===== src/rtl/mr_if.sv =====
`default_nettype none
// ============================================================================
// Module   : mr_if
// Brief    : In-order instruction fetch stage with credit-based prefetch and
//            redirect flush. Define MR_IF_PREFETCH_EN for a 2-deep pipeline.
// Revision : 1.0 - initial release
// ============================================================================
`ifndef XLEN
`define XLEN 32
`endif
`ifndef IMAXLEN
`define IMAXLEN 32
`endif

module mr_if #(
    parameter logic [`XLEN-1:0] RESET_PC = 32'h0000_0000
) (
    input  logic                clk,
    input  logic                rst_n,
    output logic                imem_req_valid,
    input  logic                imem_req_ready,
    output logic [`XLEN-1:0]    imem_req_addr,
    input  logic                imem_rsp_valid,
    input  logic [`IMAXLEN-1:0] imem_rsp_data,
    output logic [`IMAXLEN-1:0] inst,
    output logic [`XLEN-1:0]    inst_pc,
    output logic                inst_valid,
    input  logic                inst_ready,
    input  logic                jmp_done,
    input  logic [`XLEN-1:0]    jmp_target
);

`ifdef MR_IF_PREFETCH_EN
    localparam int c_DEPTH = 2;
`else
    localparam int c_DEPTH = 1;
`endif
    localparam int c_CNT_W = 2;

    logic [`XLEN-1:0]    r_fetch_pc;
    logic [c_CNT_W-1:0]  r_outstanding;
    logic [c_CNT_W-1:0]  r_drop_cnt;
    logic [c_CNT_W-1:0]  r_fifo_count;

    logic [`XLEN-1:0]    r_pend_pc [0:c_DEPTH-1];
    logic                r_pend_wr;
    logic                r_pend_rd;

    logic [`IMAXLEN-1:0] r_fifo_inst [0:c_DEPTH-1];
    logic [`XLEN-1:0]    r_fifo_pc   [0:c_DEPTH-1];
    logic                r_fifo_wr;
    logic                r_fifo_rd;

    logic                w_req_acc;
    logic                w_pop;
    logic                w_push;
    logic [2:0]          w_used;
    logic [c_CNT_W-1:0]  w_out_next;
    logic [`XLEN-1:0]    w_jmp_aligned;

    function automatic logic f_next(input logic p);
        return (c_DEPTH == 1) ? 1'b0 : ~p;
    endfunction

    // Credit counts the FIFO after this cycle's pop so a consumed slot can be
    // refilled immediately; the sum never rises without an acceptance, which
    // keeps a pending request asserted until the memory takes it.
    assign w_pop          = inst_valid && inst_ready;
    assign w_used         = {1'b0, r_outstanding} + {1'b0, r_fifo_count} - {2'b00, w_pop};
    assign imem_req_valid = rst_n && (w_used < 3'(c_DEPTH));
    assign imem_req_addr  = r_fetch_pc;
    assign w_req_acc      = imem_req_valid && imem_req_ready;

    assign w_out_next     = r_outstanding + c_CNT_W'(w_req_acc) - c_CNT_W'(imem_rsp_valid);
    assign w_push         = imem_rsp_valid && (r_drop_cnt == '0) && !jmp_done;
    assign w_jmp_aligned  = jmp_target & ~`XLEN'(3);

    assign inst_valid     = (r_fifo_count != '0);
    assign inst           = r_fifo_inst[r_fifo_rd];
    assign inst_pc        = r_fifo_pc[r_fifo_rd];

    always_ff @(posedge clk) begin
        if (!rst_n) begin
            r_fetch_pc    <= RESET_PC;
            r_outstanding <= '0;
            r_drop_cnt    <= '0;
            r_fifo_count  <= '0;
            r_pend_wr     <= 1'b0;
            r_pend_rd     <= 1'b0;
            r_fifo_wr     <= 1'b0;
            r_fifo_rd     <= 1'b0;
            for (int i = 0; i < c_DEPTH; i++) begin
                r_pend_pc[i]   <= '0;
                r_fifo_inst[i] <= '0;
                r_fifo_pc[i]   <= '0;
            end
        end else begin
            if (jmp_done) begin
                r_fetch_pc <= w_jmp_aligned;
            end else if (w_req_acc) begin
                r_fetch_pc <= r_fetch_pc + `XLEN'(4);
            end

            if (w_req_acc) begin
                r_pend_pc[r_pend_wr] <= r_fetch_pc;
                r_pend_wr            <= f_next(r_pend_wr);
            end
            if (imem_rsp_valid) begin
                r_pend_rd <= f_next(r_pend_rd);
            end
            r_outstanding <= w_out_next;

            // Every request still in flight after a redirect belongs to the
            // old path, including one accepted in the redirect cycle.
            if (jmp_done) begin
                r_drop_cnt <= w_out_next;
            end else if (imem_rsp_valid && (r_drop_cnt != '0)) begin
                r_drop_cnt <= r_drop_cnt - 1'b1;
            end

            if (jmp_done) begin
                r_fifo_count <= '0;
                r_fifo_wr    <= 1'b0;
                r_fifo_rd    <= 1'b0;
            end else begin
                if (w_push) begin
                    r_fifo_inst[r_fifo_wr] <= imem_rsp_data;
                    r_fifo_pc[r_fifo_wr]   <= r_pend_pc[r_pend_rd];
                    r_fifo_wr              <= f_next(r_fifo_wr);
                end
                if (w_pop) begin
                    r_fifo_rd <= f_next(r_fifo_rd);
                end
                r_fifo_count <= r_fifo_count + c_CNT_W'(w_push) - c_CNT_W'(w_pop);
            end
        end
    end

`ifndef SYNTHESIS
    a_rsp_without_req: assert property (@(posedge clk) disable iff (!rst_n)
        imem_rsp_valid |-> (r_outstanding != '0));
    a_fifo_overflow: assert property (@(posedge clk) disable iff (!rst_n)
        (w_push && !w_pop) |-> (r_fifo_count != c_CNT_W'(c_DEPTH)));
    a_drop_underflow: assert property (@(posedge clk) disable iff (!rst_n)
        r_drop_cnt <= r_outstanding);
`endif

endmodule

`default_nettype wire


===== config.mk =====
export PLATFORM = ihp-sg13g2
export DESIGN_NAME = mr_if
export DESIGN_NICKNAME = d
export VERILOG_FILES = /design/src/rtl/mr_if.sv
export SDC_FILE = /design/constraint.sdc
export NUM_CORES = 1
export LEC_CHECK = 0
export BUFFER_PORTS_ARGS = -buffer_cell sg13g2_buf_2
export CAP_MARGIN = 40
export CORE_UTILIZATION = 54
export DETAILED_ROUTE_END_ITERATION = 10
export PLACE_DENSITY = 0.92
export SKIP_CTS_REPAIR_TIMING = 1
export SLEW_MARGIN = 20
export SYNTH_ARGS = -nofsm -noshare
export SYNTH_HDL_FRONTEND = slang
export SYNTH_SLANG_ARGS = --single-unit

===== constraint.sdc =====
create_clock -name clk -period 1.7 [get_ports clk]
set_clock_uncertainty 0.05 [all_clocks]
set_input_delay 0.085 -clock clk [delete_from_list [all_inputs] [get_ports clk]]
set_output_delay 0.085 -clock clk [all_outputs]
set_load 0.1 [all_outputs]

==> metrics.md, run 1 <==
| Metric | Value |
|---|---|
| Status | `complete, but fails checks` |
| Failing checks | `fanout limit` |
| CORE AREA | `about 0.02 sq mm` |
| Die height | `roughly 180 um` |
| Filler-free cell count of the finished design | `between 1000 and 1500` |
| Type of the worst setup path | `in2reg` |
| CTS root buf | `buf_8` |
| Xor/xnor share of the synthesized area | `0.0344` |
| First-pass GRT wire length | `~37 mm` |
| Post-route ant nets | `0` |
| Count leader, synth | `nand2_1` |
| DR vias | `about 6100` |
| Final WL | `between 20 and 30 mm` |
| Comb pwr share | `0.102` |
| Fin crit share | `0.881` |
| Crit path max fanout | `8` |
| Final-stage net count | `approximately 1200` |
| Mapped Cells | `roughly 650` |
| Max-fanout violation count | `1` |
| Setup total negative slack | `0 ns` |
| Lkg Pwr | `0.390 uW` |
| Endpoint class of the critical path | `register` |
| Final hold viol count | `0` |
| Clock share of power | `0.426` |
| Vias per std cell | `5.58` |
| Worst path slowest cell | `dlygate4sd3_1` |
| Antenna fix cells | `0` |
| CTS tree | `done` |
| Overall power | `between 9000 and 10000 uW` |
| Die ar. | `between 0.03 and 0.04 sq mm` |
| Power share of the sequential group | `0.472` |
| Post-synth top area cell | `dfrbpq_1` |
| Initial DRC Count | `around 540` |
| CP delay by family, top | `buffers and inverters` |
| Htree depth | `5` |
| Clock transition at the registers of the reported paths | `roughly 0.020 ns` |
| CTS buffer count | `49` |
| Power per cell area | `approximately 570 mW/mm^2` |
| N_taps | `0` |
| Most frequent cells after synthesis | `nand2_1, dfrbpq_1, a21oi_1` |
| Share of cells above drive strength 1 | `0.212` |
| Cell variety after synth | `31` |
| Sw Share | `0.202` |
| RSZ-0062 raised after global routing | `false` |
| Antenna violations before repair | `0` |
| Gp weighted congestion | `about 0.56` |
| Synth Cell Area | `between 0.01 and 0.015 sq mm` |
| Net Sw Power | `1850 uW` |
| Avg Inst Size Synth | `around 17 sq um` |
| CP dominant cell by count | `buf_1` |
| Cell Count Post-Placement | `960` |
| Worst slew pin tran | `about 0.31 ns` |
| Drt first pass iters | `5` |
| Simple-Gate Fraction of Synth Area | `0.201` |
| Ys Warns | `1` |
| DR WL/cell | `25.6 um` |
| I/O pin count | `~170` |
| Hold WC Path Type | `in2reg` |
| Int Power | `7320 uW` |
| Crit path cell chain | `dlygate4sd3_1 -> buf_2 -> buf_1 -> nor3_1 -> buf_1 -> buf_1 -> nand2_1 -> a21oi_1` |
| Synth-to-Final Area Change | `47.1%` |
| Maximum vdd drop | `0.00918 V` |
| #FFs+latches synth | `128` |
| Top_reg_cell synth | `dfrbpq_1` |
| CTS sink cnt | `between 100 and 150` |
| Fin. max-slew vios | `0` |
| Tot GR Track Use | `0.103` |
| Compound-gate portion of the synthesized area | `0.130` |
| Final min period | `between 1 and 1.5 ns` |
| Clock latency on the worst-skew pair | `0.37 ns` |
| Gr ovfl total | `0` |
| Fmax | `667 MHz` |
| Largest stage delay on the critical path | `approximately 0.36 ns` |
| DP Wirelength | `17.9 mm` |
| Post-synthesis sequential area ratio | `0.572` |
| # rows | `37` |
| Die X | `177 um` |
| Synth top area cells | `dfrbpq_1, nand2_1, a21oi_1, o21ai_1, nand3_1` |
| Largest family of logic cells by synthesized area | `simple AND/OR/NAND/NOR gates` |
| Vias in the first global route | `about 5600` |
| Critical Path Source Type | `primary input` |
| Critical Path RT | `between 1.5 and 2 ns` |
| Port-buffer cells | `roughly 160` |
| Synth top area share | `0.572` |
| Buf+Inv Stages, Crit Path | `5` |
| Largest net degree at the start of global routing | `17` |
| Slew headroom | `0.875` |
| WHS | `about 0.071 ns` |
| CP arrival | `1.66 ns` |
| Initial core utilization | `0.551` |
| CTS max path bufs | `3` |
| # setup viols final | `0` |
| Post-synthesis mux area share | `0` |
| DRC | `0` |
| # Max-Cap Violations | `0` |
==> per-stage QoR <==
step / setup WS [ns] / area [sq um] / utilization
after floorplan: 0.108 / 11900 / -
after global placement: 0.212 / 13400 / 0.676
after detailed placement: 0.158 / 13400 / 0.676
after CTS: 0.0744 / 14900 / 0.752
after global routing: 0.0728 / 16100 / 0.811
final: 0.202 / 16100 / 0.811
==> worst paths after layout <==
kind	from	end	slack, ns	cells past startpoint
hold / removal	rst_n	r_pend_pc[0][31]	0.07	4
hold reg to reg	r_pend_pc[0][28]	r_pend_pc[0][28]	0.24	2
setup reg to reg	imem_req_addr[6]	imem_req_addr[26]	0.23	5
setup / recovery	jmp_done	r_fifo_inst[0][7]	0.20	8
==> worst min-delay path, stage by stage <==
cell and delay (ns):
buf_2 0.07, buf_1 0.16, nand3_1 0.09, o21ai_1 0.04
==> cell type report <==
cell class,count,area [sq um]
Sequential cell,128,6270
Multi-Input combinational cell,432,4010
Fill cell,658,3750
Timing Repair Buffer,310,3210
Clock buffer,49,1500
Tie cell,132,958
Inverter,33,180
==> power by group through the flow <==
stage	logic, uW	clock network (uW)	registers, uW
finish	931	3910	4330
global route	987	4080	4340
CTS	806	3910	4320
detailed placement	796	0	4350
global placement	783	0	4350
floorplan	291	0	4640
==> cells in the final DEF, fill, tap and decap left out, types with 9 or more instances in the layout <==
| cell | synthesis | layout |
|---|---|---|
| xor2_1 | 14 | 14 |
| nand3_1 | 43 | 43 |
| o21ai_1 | 61 | 61 |
| a21oi_1 | 95 | 95 |
| dfrbpq_1 | 128 | 128 |
| buf_16 | 0 | 16 |
| buf_2 | 6 | 169 |
| buf_8 | 3 | 34 |
| nand2_1 | 135 | 135 |
| tiehi | 1 | 128 |
| buf_1 | 44 | 70 |
| nand4_1 | 13 | 13 |
| inv_1 | 33 | 33 |
| xnor2_1 | 12 | 12 |
| nor3_1 | 9 | 9 |
| dlygate4sd3_1 | 0 | 69 |
==> state kept, by name, summed over array words and instances (netlist names) <==
signal	count
r_fifo_inst	32
r_drop_cnt	2
r_fifo_pc	30
r_fifo_count	2
r_outstanding	2
imem_req_addr	30
r_pend_pc	30
==> metal layers <==
metal,track usage,vias to the layer above,wire length [um]
Metal2,0.264,2759,15200
Metal4,0,0,1450
Metal3,0.159,261,11100
Metal5,0,-,0
Metal1,-,3033,-
==> cells by family after synthesis <==
logic type	after synthesis
other cells	2
flops	128
simple gates	249
compound gates	157
buf+inv	89
xor+xnor	26
No activity file was read; power rests on OpenSTA's default activity.
==> inputs of run 2 (changes only) <==
- CORE_UTILIZATION: 54 -> 48
- PLACE_DENSITY: 0.92 -> 0.87
- clock period: 1.7 -> 1.3 ns (I/O delays scaled with it)
==> run 2 against run 1 <==
Net effect: the flow finishes with violations (fanout limit, setup timing); combinational power rose by 34%; critical endpoint is now imem_req_addr[29]; sequential power increased by 31%; final area increased by 1.8%; first-iteration DRC count down 37%; core utilization decreased by 7.3 points; count of clock-buffer cells in the layout increased by 4; clock power is 32% higher; register-to-register slack lost 0.24 ns; wire length up 0.86%; critical path depth decreased by 2.
==> metrics.md, run 2 (synthesis results as in run 1) <==
| Metric | Value |
|---|---|
| Post-route ant nets | `0` |
| Lkg Pwr | `0.512 uW` |
| # Max-Cap Violations | `0` |
| Final min period | `1.31 ns` |
| Leading cell types in the layout, fill and taps excluded | `buf_2, nand2_1, tiehi, dfrbpq_1, a21oi_1` |
| Worst slew pin tran | `about 0.24 ns` |
| Endpoint class of the critical path | `register` |
| Metal4 Resource Use GR | `0.00181` |
| Worst hold stages | `4` |
| Maximum vdd drop | `around 0.0076 V` |
| Power per cell area | `736 mW/mm^2` |
| Port-buffer cells | `between 150 and 200` |
| Fin. max-slew vios | `0` |
| DRC | `0` |
| Htree depth | `5` |
| Crit path max fanout | `7` |
| Post-route cell area | `0.0164 sq mm` |
| CTS tree | `done` |
| Critical Path RT | `between 1 and 1.5 ns` |
| # rows | `39` |
| Max-fanout violation count | `1` |
| Post-route setup slack | `-0.00650 ns` |
| CORE AREA | `approximately 0.022 sq mm` |
| Max reg flops | `32` |
| Tot GR Track Use | `0.0953` |
| FF-to-FF path depth | `6` |
| Largest net degree at the start of global routing | `17` |
| N_taps | `0` |
| Die X | `186 um` |
| DR WL/cell | `between 20 and 30 um` |
| Final hold viol count | `0` |
| RSZ-0062 raised after global routing | `true` |
| Biggest register | `r_fifo_inst` |
| Vias in the first global route | `approximately 5600` |
| Filler-free cell count of the finished design | `1108` |
| Hold WC Path Type | `in2reg` |
| Die height | `186 um` |
| Metal2 usage | `0.249` |
| Die ar. | `around 0.035 sq mm` |
| Initial DRC Count | `342` |
| Gr ovfl total | `0` |
| DP Wirelength | `about 19 mm` |
| Clock latency on the worst-skew pair | `~0.36 ns` |
| Slew headroom | `0.904` |
| # setup viols final | `1` |
| Final WL | `~28 mm` |
| Synth-to-Final Area Change | `49.7%` |
| Type of the worst setup path | `reg2reg` |
| DR vias | `6077` |
| Status | `complete, but fails checks` |
| First-pass GRT wire length | `37.7 mm` |
| Clock transition at the registers of the reported paths | `about 0.030 ns` |
| Dpl cell area | `~0.014 sq mm` |
| Failing checks | `fanout limit, setup timing` |
| Gp weighted congestion | `slightly above 0.5` |
| Metal3 Use GR | `0.142` |
| FILL cells | `880` |
| CTS root buf | `buf_8` |
| CTS sink cnt | `between 100 and 150` |
| Seq. cell area | `0.00631 sq mm` |
| Most common cell after layout, fill and taps aside | `buf_2` |
| Cell Count Post-Placement | `between 900 and 1000` |
| Share of cells above drive strength 1 | `0.249` |
| Fin crit share | `1.01` |
| GRT Max-Usage Layer | `Metal2` |
| Drt first pass iters | `5` |
| Initial core utilization | `0.493` |
| Antenna violations before repair | `0` |
| Worst slack at placement | `~0.0035 ns` |
| Final-stage net count | `1176` |
| Antenna fix cells | `0` |
| Critical Path Source Type | `register` |
| CTS max path bufs | `3` |
| Multi-input gate area | `slightly above 0.004 sq mm` |
| CTS buffer count | `between 40 and 50` |
| I/O pin count | `between 150 and 200` |
| Fmax | `about 770 MHz` |
| Vias per std cell | `around 5.5` |
| CP arrival | `~1.5 ns` |
run 2: changes by cell type in the layout (fill, tap and decap cells not counted), sizes merged:
cell / previous run / this run
dlygate4sd3: 69 / 66
buf: 290 / 317
run 2: per-stage QoR:
| step | util | setup TNS [ns] | power [uW] | hold WS (ns) |
|---|---|---|---|---|
| 3_3_place_gp | 0.615 | 0 | 6750 | 0.182 |
| 6_report | 0.739 | -0.00650 | 12100 | 0.0418 |
| 5_1_grt | 0.739 | -0.424 | 12400 | 0.0313 |
| 2_1_floorplan | - | -0.396 | 6460 | 0.121 |
| 4_1_cts | 0.684 | -0.0927 | 11900 | -0.195 |
| 3_5_place_dp | 0.615 | 0 | 6780 | 0.187 |
run 2: final cells by class:
class                           instances  share of cell area
Clock buffer                           53              0.0934
Inverter                               33              0.0109
Multi-Input combinational cell        432               0.245
Sequential cell                       128               0.385
Tie cell                              132              0.0584
Timing Repair Buffer                  330               0.207
run 2: critical path, cell delays in order, from the launching register on:
cell and delay (ns):
dfrbpq_2 0.18, nand4_1 0.12, buf_2 0.12, or4_2 0.33, nor4_2 0.17, or4_1 0.13
nand3_1 0.07
run 2: worst paths after layout:
path / from / slack, ns / endpoint
max reg2reg: imem_req_addr[6] / -0.007 / imem_req_addr[29]
min: imem_req_ready / 0.04 / r_outstanding[0]
min reg2reg: r_pend_pc[0][31] / 0.24 / r_pend_pc[0][31]
max: imem_req_addr[6] / -0.007 / imem_req_addr[29]
run 2: report_power, final:
group          switching [uW]  internal (uW)
clock network            1470           3670
logic                     865            389
registers                90.4           5580
total                    2430           9640
run 2: per-layer routing:
metal | vias to the layer above | wire length [um]
Metal5 | - | 0
Metal4 | 0 | 944
Metal3 | 165 | 11400
Metal2 | 2822 | 15700
Metal1 | 3090 | -
==> inputs of run 3 (changes only) <==
- CELL_PAD_IN_SITES_DETAIL_PLACEMENT: not set -> 1
- CELL_PAD_IN_SITES_GLOBAL_PLACEMENT: not set -> 1
- CORE_UTILIZATION: 48 -> 30
- PLACE_DENSITY: 0.87 -> 0.73
==> run 3 against run 2 <==
Net effect: the flow finishes with violations (fanout limit); sequential share of layout area is 0.37 points lower; first-iteration DRC count is 34% lower; count of clock-buffer cells in the layout is 1 higher; via count is 6.7% lower; clock power hardly changed; global-route usage is 2.5 points lower; final area is 0.93% higher; setup slack better by 0.031 ns; largest cell class unchanged; largest power group unchanged.
==> metrics.md, run 3 (synthesis results as in run 1) <==
| Metric | Value |
|---|---|
| Clock latency on the worst-skew pair | `between 0.3 and 0.4 ns` |
| DP Wirelength | `around 21 mm` |
| First-pass GRT wire length | `just over 40 mm` |
| Gr ovfl total | `0` |
| RSZ-0062 raised after global routing | `true` |
| WHS | `0.0408 ns` |
| Max-fanout violation count | `1` |
| Vias in the first global route | `slightly below 6000` |
| Reg2Reg Launch Point | `imem_req_addr[7]` |
| Critical Path RT | `roughly 1.5 ns` |
| Maximum vdd drop | `0.0114 V` |
| Die X | `roughly 230 um` |
| Largest stage delay on the critical path | `0.19 ns` |
| Worst path slowest cell | `dfrbpq_2` |
| Power per cell area | `between 700 and 800 mW/mm^2` |
| Final-stage net count | `roughly 1200` |
| CP delay by family, top | `simple AND/OR/NAND/NOR gates` |
| Initial core utilization | `0.304` |
| # rows | `50` |
| CORE AREA | `about 0.036 sq mm` |
| Leading cell types in the layout, fill and taps excluded | `buf_2, nand2_1, tiehi, dfrbpq_1, a21oi_1` |
| Fin crit share | `0.981` |
| Fmax | `784 MHz` |
| Post-route ant nets | `0` |
| Antenna fix cells | `0` |
| CTS root buf | `buf_8` |
| Critical Path Source Type | `register` |
| Most common cell after layout, fill and taps aside | `buf_2` |
| Slew headroom | `0.904` |
| Fin. max-slew vios | `0` |
| Worst slew pin tran | `between 0.2 and 0.25 ns` |
| Final WL | `between 20 and 30 mm` |
| Max reg flops | `32` |
| Largest net degree at the start of global routing | `17` |
| Gp weighted congestion | `approximately 0.52` |
| Final core utilization | `0.460` |
| Biggest register | `r_fifo_inst` |
| Initial DRC Count | `about 230` |
| CTS sink cnt | `around 130` |
| FILL cells | `between 2000 and 2500` |
| Filler-free cell count of the finished design | `around 1100` |
| CTS tree | `done` |
| Cell Count Post-Placement | `980` |
| Clock transition at the registers of the reported paths | `about 0.02 ns` |
| Final hold viol count | `0` |
| Overall power | `approximately 12000 uW` |
| Die height | `226 um` |
| Post-route setup slack | `0.0243 ns` |
| Metal2 Wirelength | `16.4 mm` |
| Crit path cell chain | `nand4_1 -> buf_2 -> nor4_2 -> buf_8 -> buf_8 -> nand4_1 -> xor2_1 -> a21oi_1` |
| Drt first pass iters | `4` |
| Failing checks | `fanout limit` |
| Antenna violations before repair | `0` |
| DR WL/cell | `around 26 um` |
| CP startpoint | `imem_req_addr[7]` |
| Crit path max fanout | `7` |
| Type of the worst setup path | `reg2reg` |
| CTS buffer count | `49` |
| N_taps | `0` |
| Buf+Inv Stages, Crit Path | `3` |
| Htree depth | `5` |
| Worst slack at placement | `about 0.02 ns` |
| # Max-Cap Violations | `0` |
| Tot GR Track Use | `0.0702` |
| I/O pin count | `approximately 170` |
| Status | `complete, but fails checks` |
| Lkg Pwr | `approximately 1.2 uW` |
| Hold Startpoint | `jmp_done` |
| CP arrival | `roughly 1.5 ns` |
| # setup viols final | `0` |
| Hold WC Path Type | `in2reg` |
| DR vias | `5667` |
| Synth-to-Final Area Change | `51.1%` |
| Share of cells above drive strength 1 | `0.247` |
| Endpoint class of the critical path | `register` |
| CTS max path bufs | `3` |
| Final min period | `1.28 ns` |
| DRC | `0` |
| Vias per std cell | `around 5` |
| Port-buffer cells | `between 150 and 200` |
| Metal4 WL | `roughly 160 um` |
| Die ar. | `0.0511 sq mm` |
| Metal3 WL | `12.3 mm` |
[run 3: changes by cell type in the layout (fill, tap and decap cells not counted)]
cell           before  now
buf_8              35   42
buf_2             180  176
dlygate4sd3_1      66   69
buf_4               7    5
buf_1              79   80
dfrbpq_1          104  105
dfrbpq_2           24   23
or4_1               1    2
or4_2               1    0
[run 3: where the power goes]
part | switching, uW | internal, uW
logic | 863 | 401
clock network | 1490 | 3690
registers | 86.8 | 5580
total | 2440 | 9660
[run 3: tightest hold or removal path: stages]
cell and delay (ns):
buf_2 0.12, nor2_1 0.09, a21oi_1 0.08, a221oi_1 0.06
[run 3: final timing paths]
| check | endpoint | slack, ns | cells after the start |
|---|---|---|---|
| setup / recovery | imem_req_addr[20] | 0.02 | 8 |
| hold / removal | r_drop_cnt[0] | 0.04 | 4 |
| setup reg to reg | imem_req_addr[20] | 0.02 | 8 |
| hold reg to reg | r_pend_pc[0][17] | 0.24 | 2 |
[run 3: metal layers]
metal / part of all wire / up-vias / track usage
Metal1: - / 3087 / -
Metal2: 0.57 / 2548 / 0.174
Metal5: 0 / - / 0
Metal4: 0.0054 / 0 / 0
Metal3: 0.43 / 32 / 0.113
[run 3: metrics by stage]
stage          setup TNS [ns]  instance area [sq um]
2_1_floorplan          -0.396                  12000
5_1_grt                -0.382                  16600
4_1_cts                     0                  15300
6_report                    0                  16600
3_5_place_dp                0                  13700
3_3_place_gp                0                  13700
[run 3: final cells by class]
type	instances	area [sq um]	share of cell area
timing repair buffer	334	3550	0.215
inverter	33	180	0.0108
clock buffer	54	1540	0.0930
sequential	128	6310	0.381
multi-input combinational	432	4020	0.243
tie	132	958	0.0578
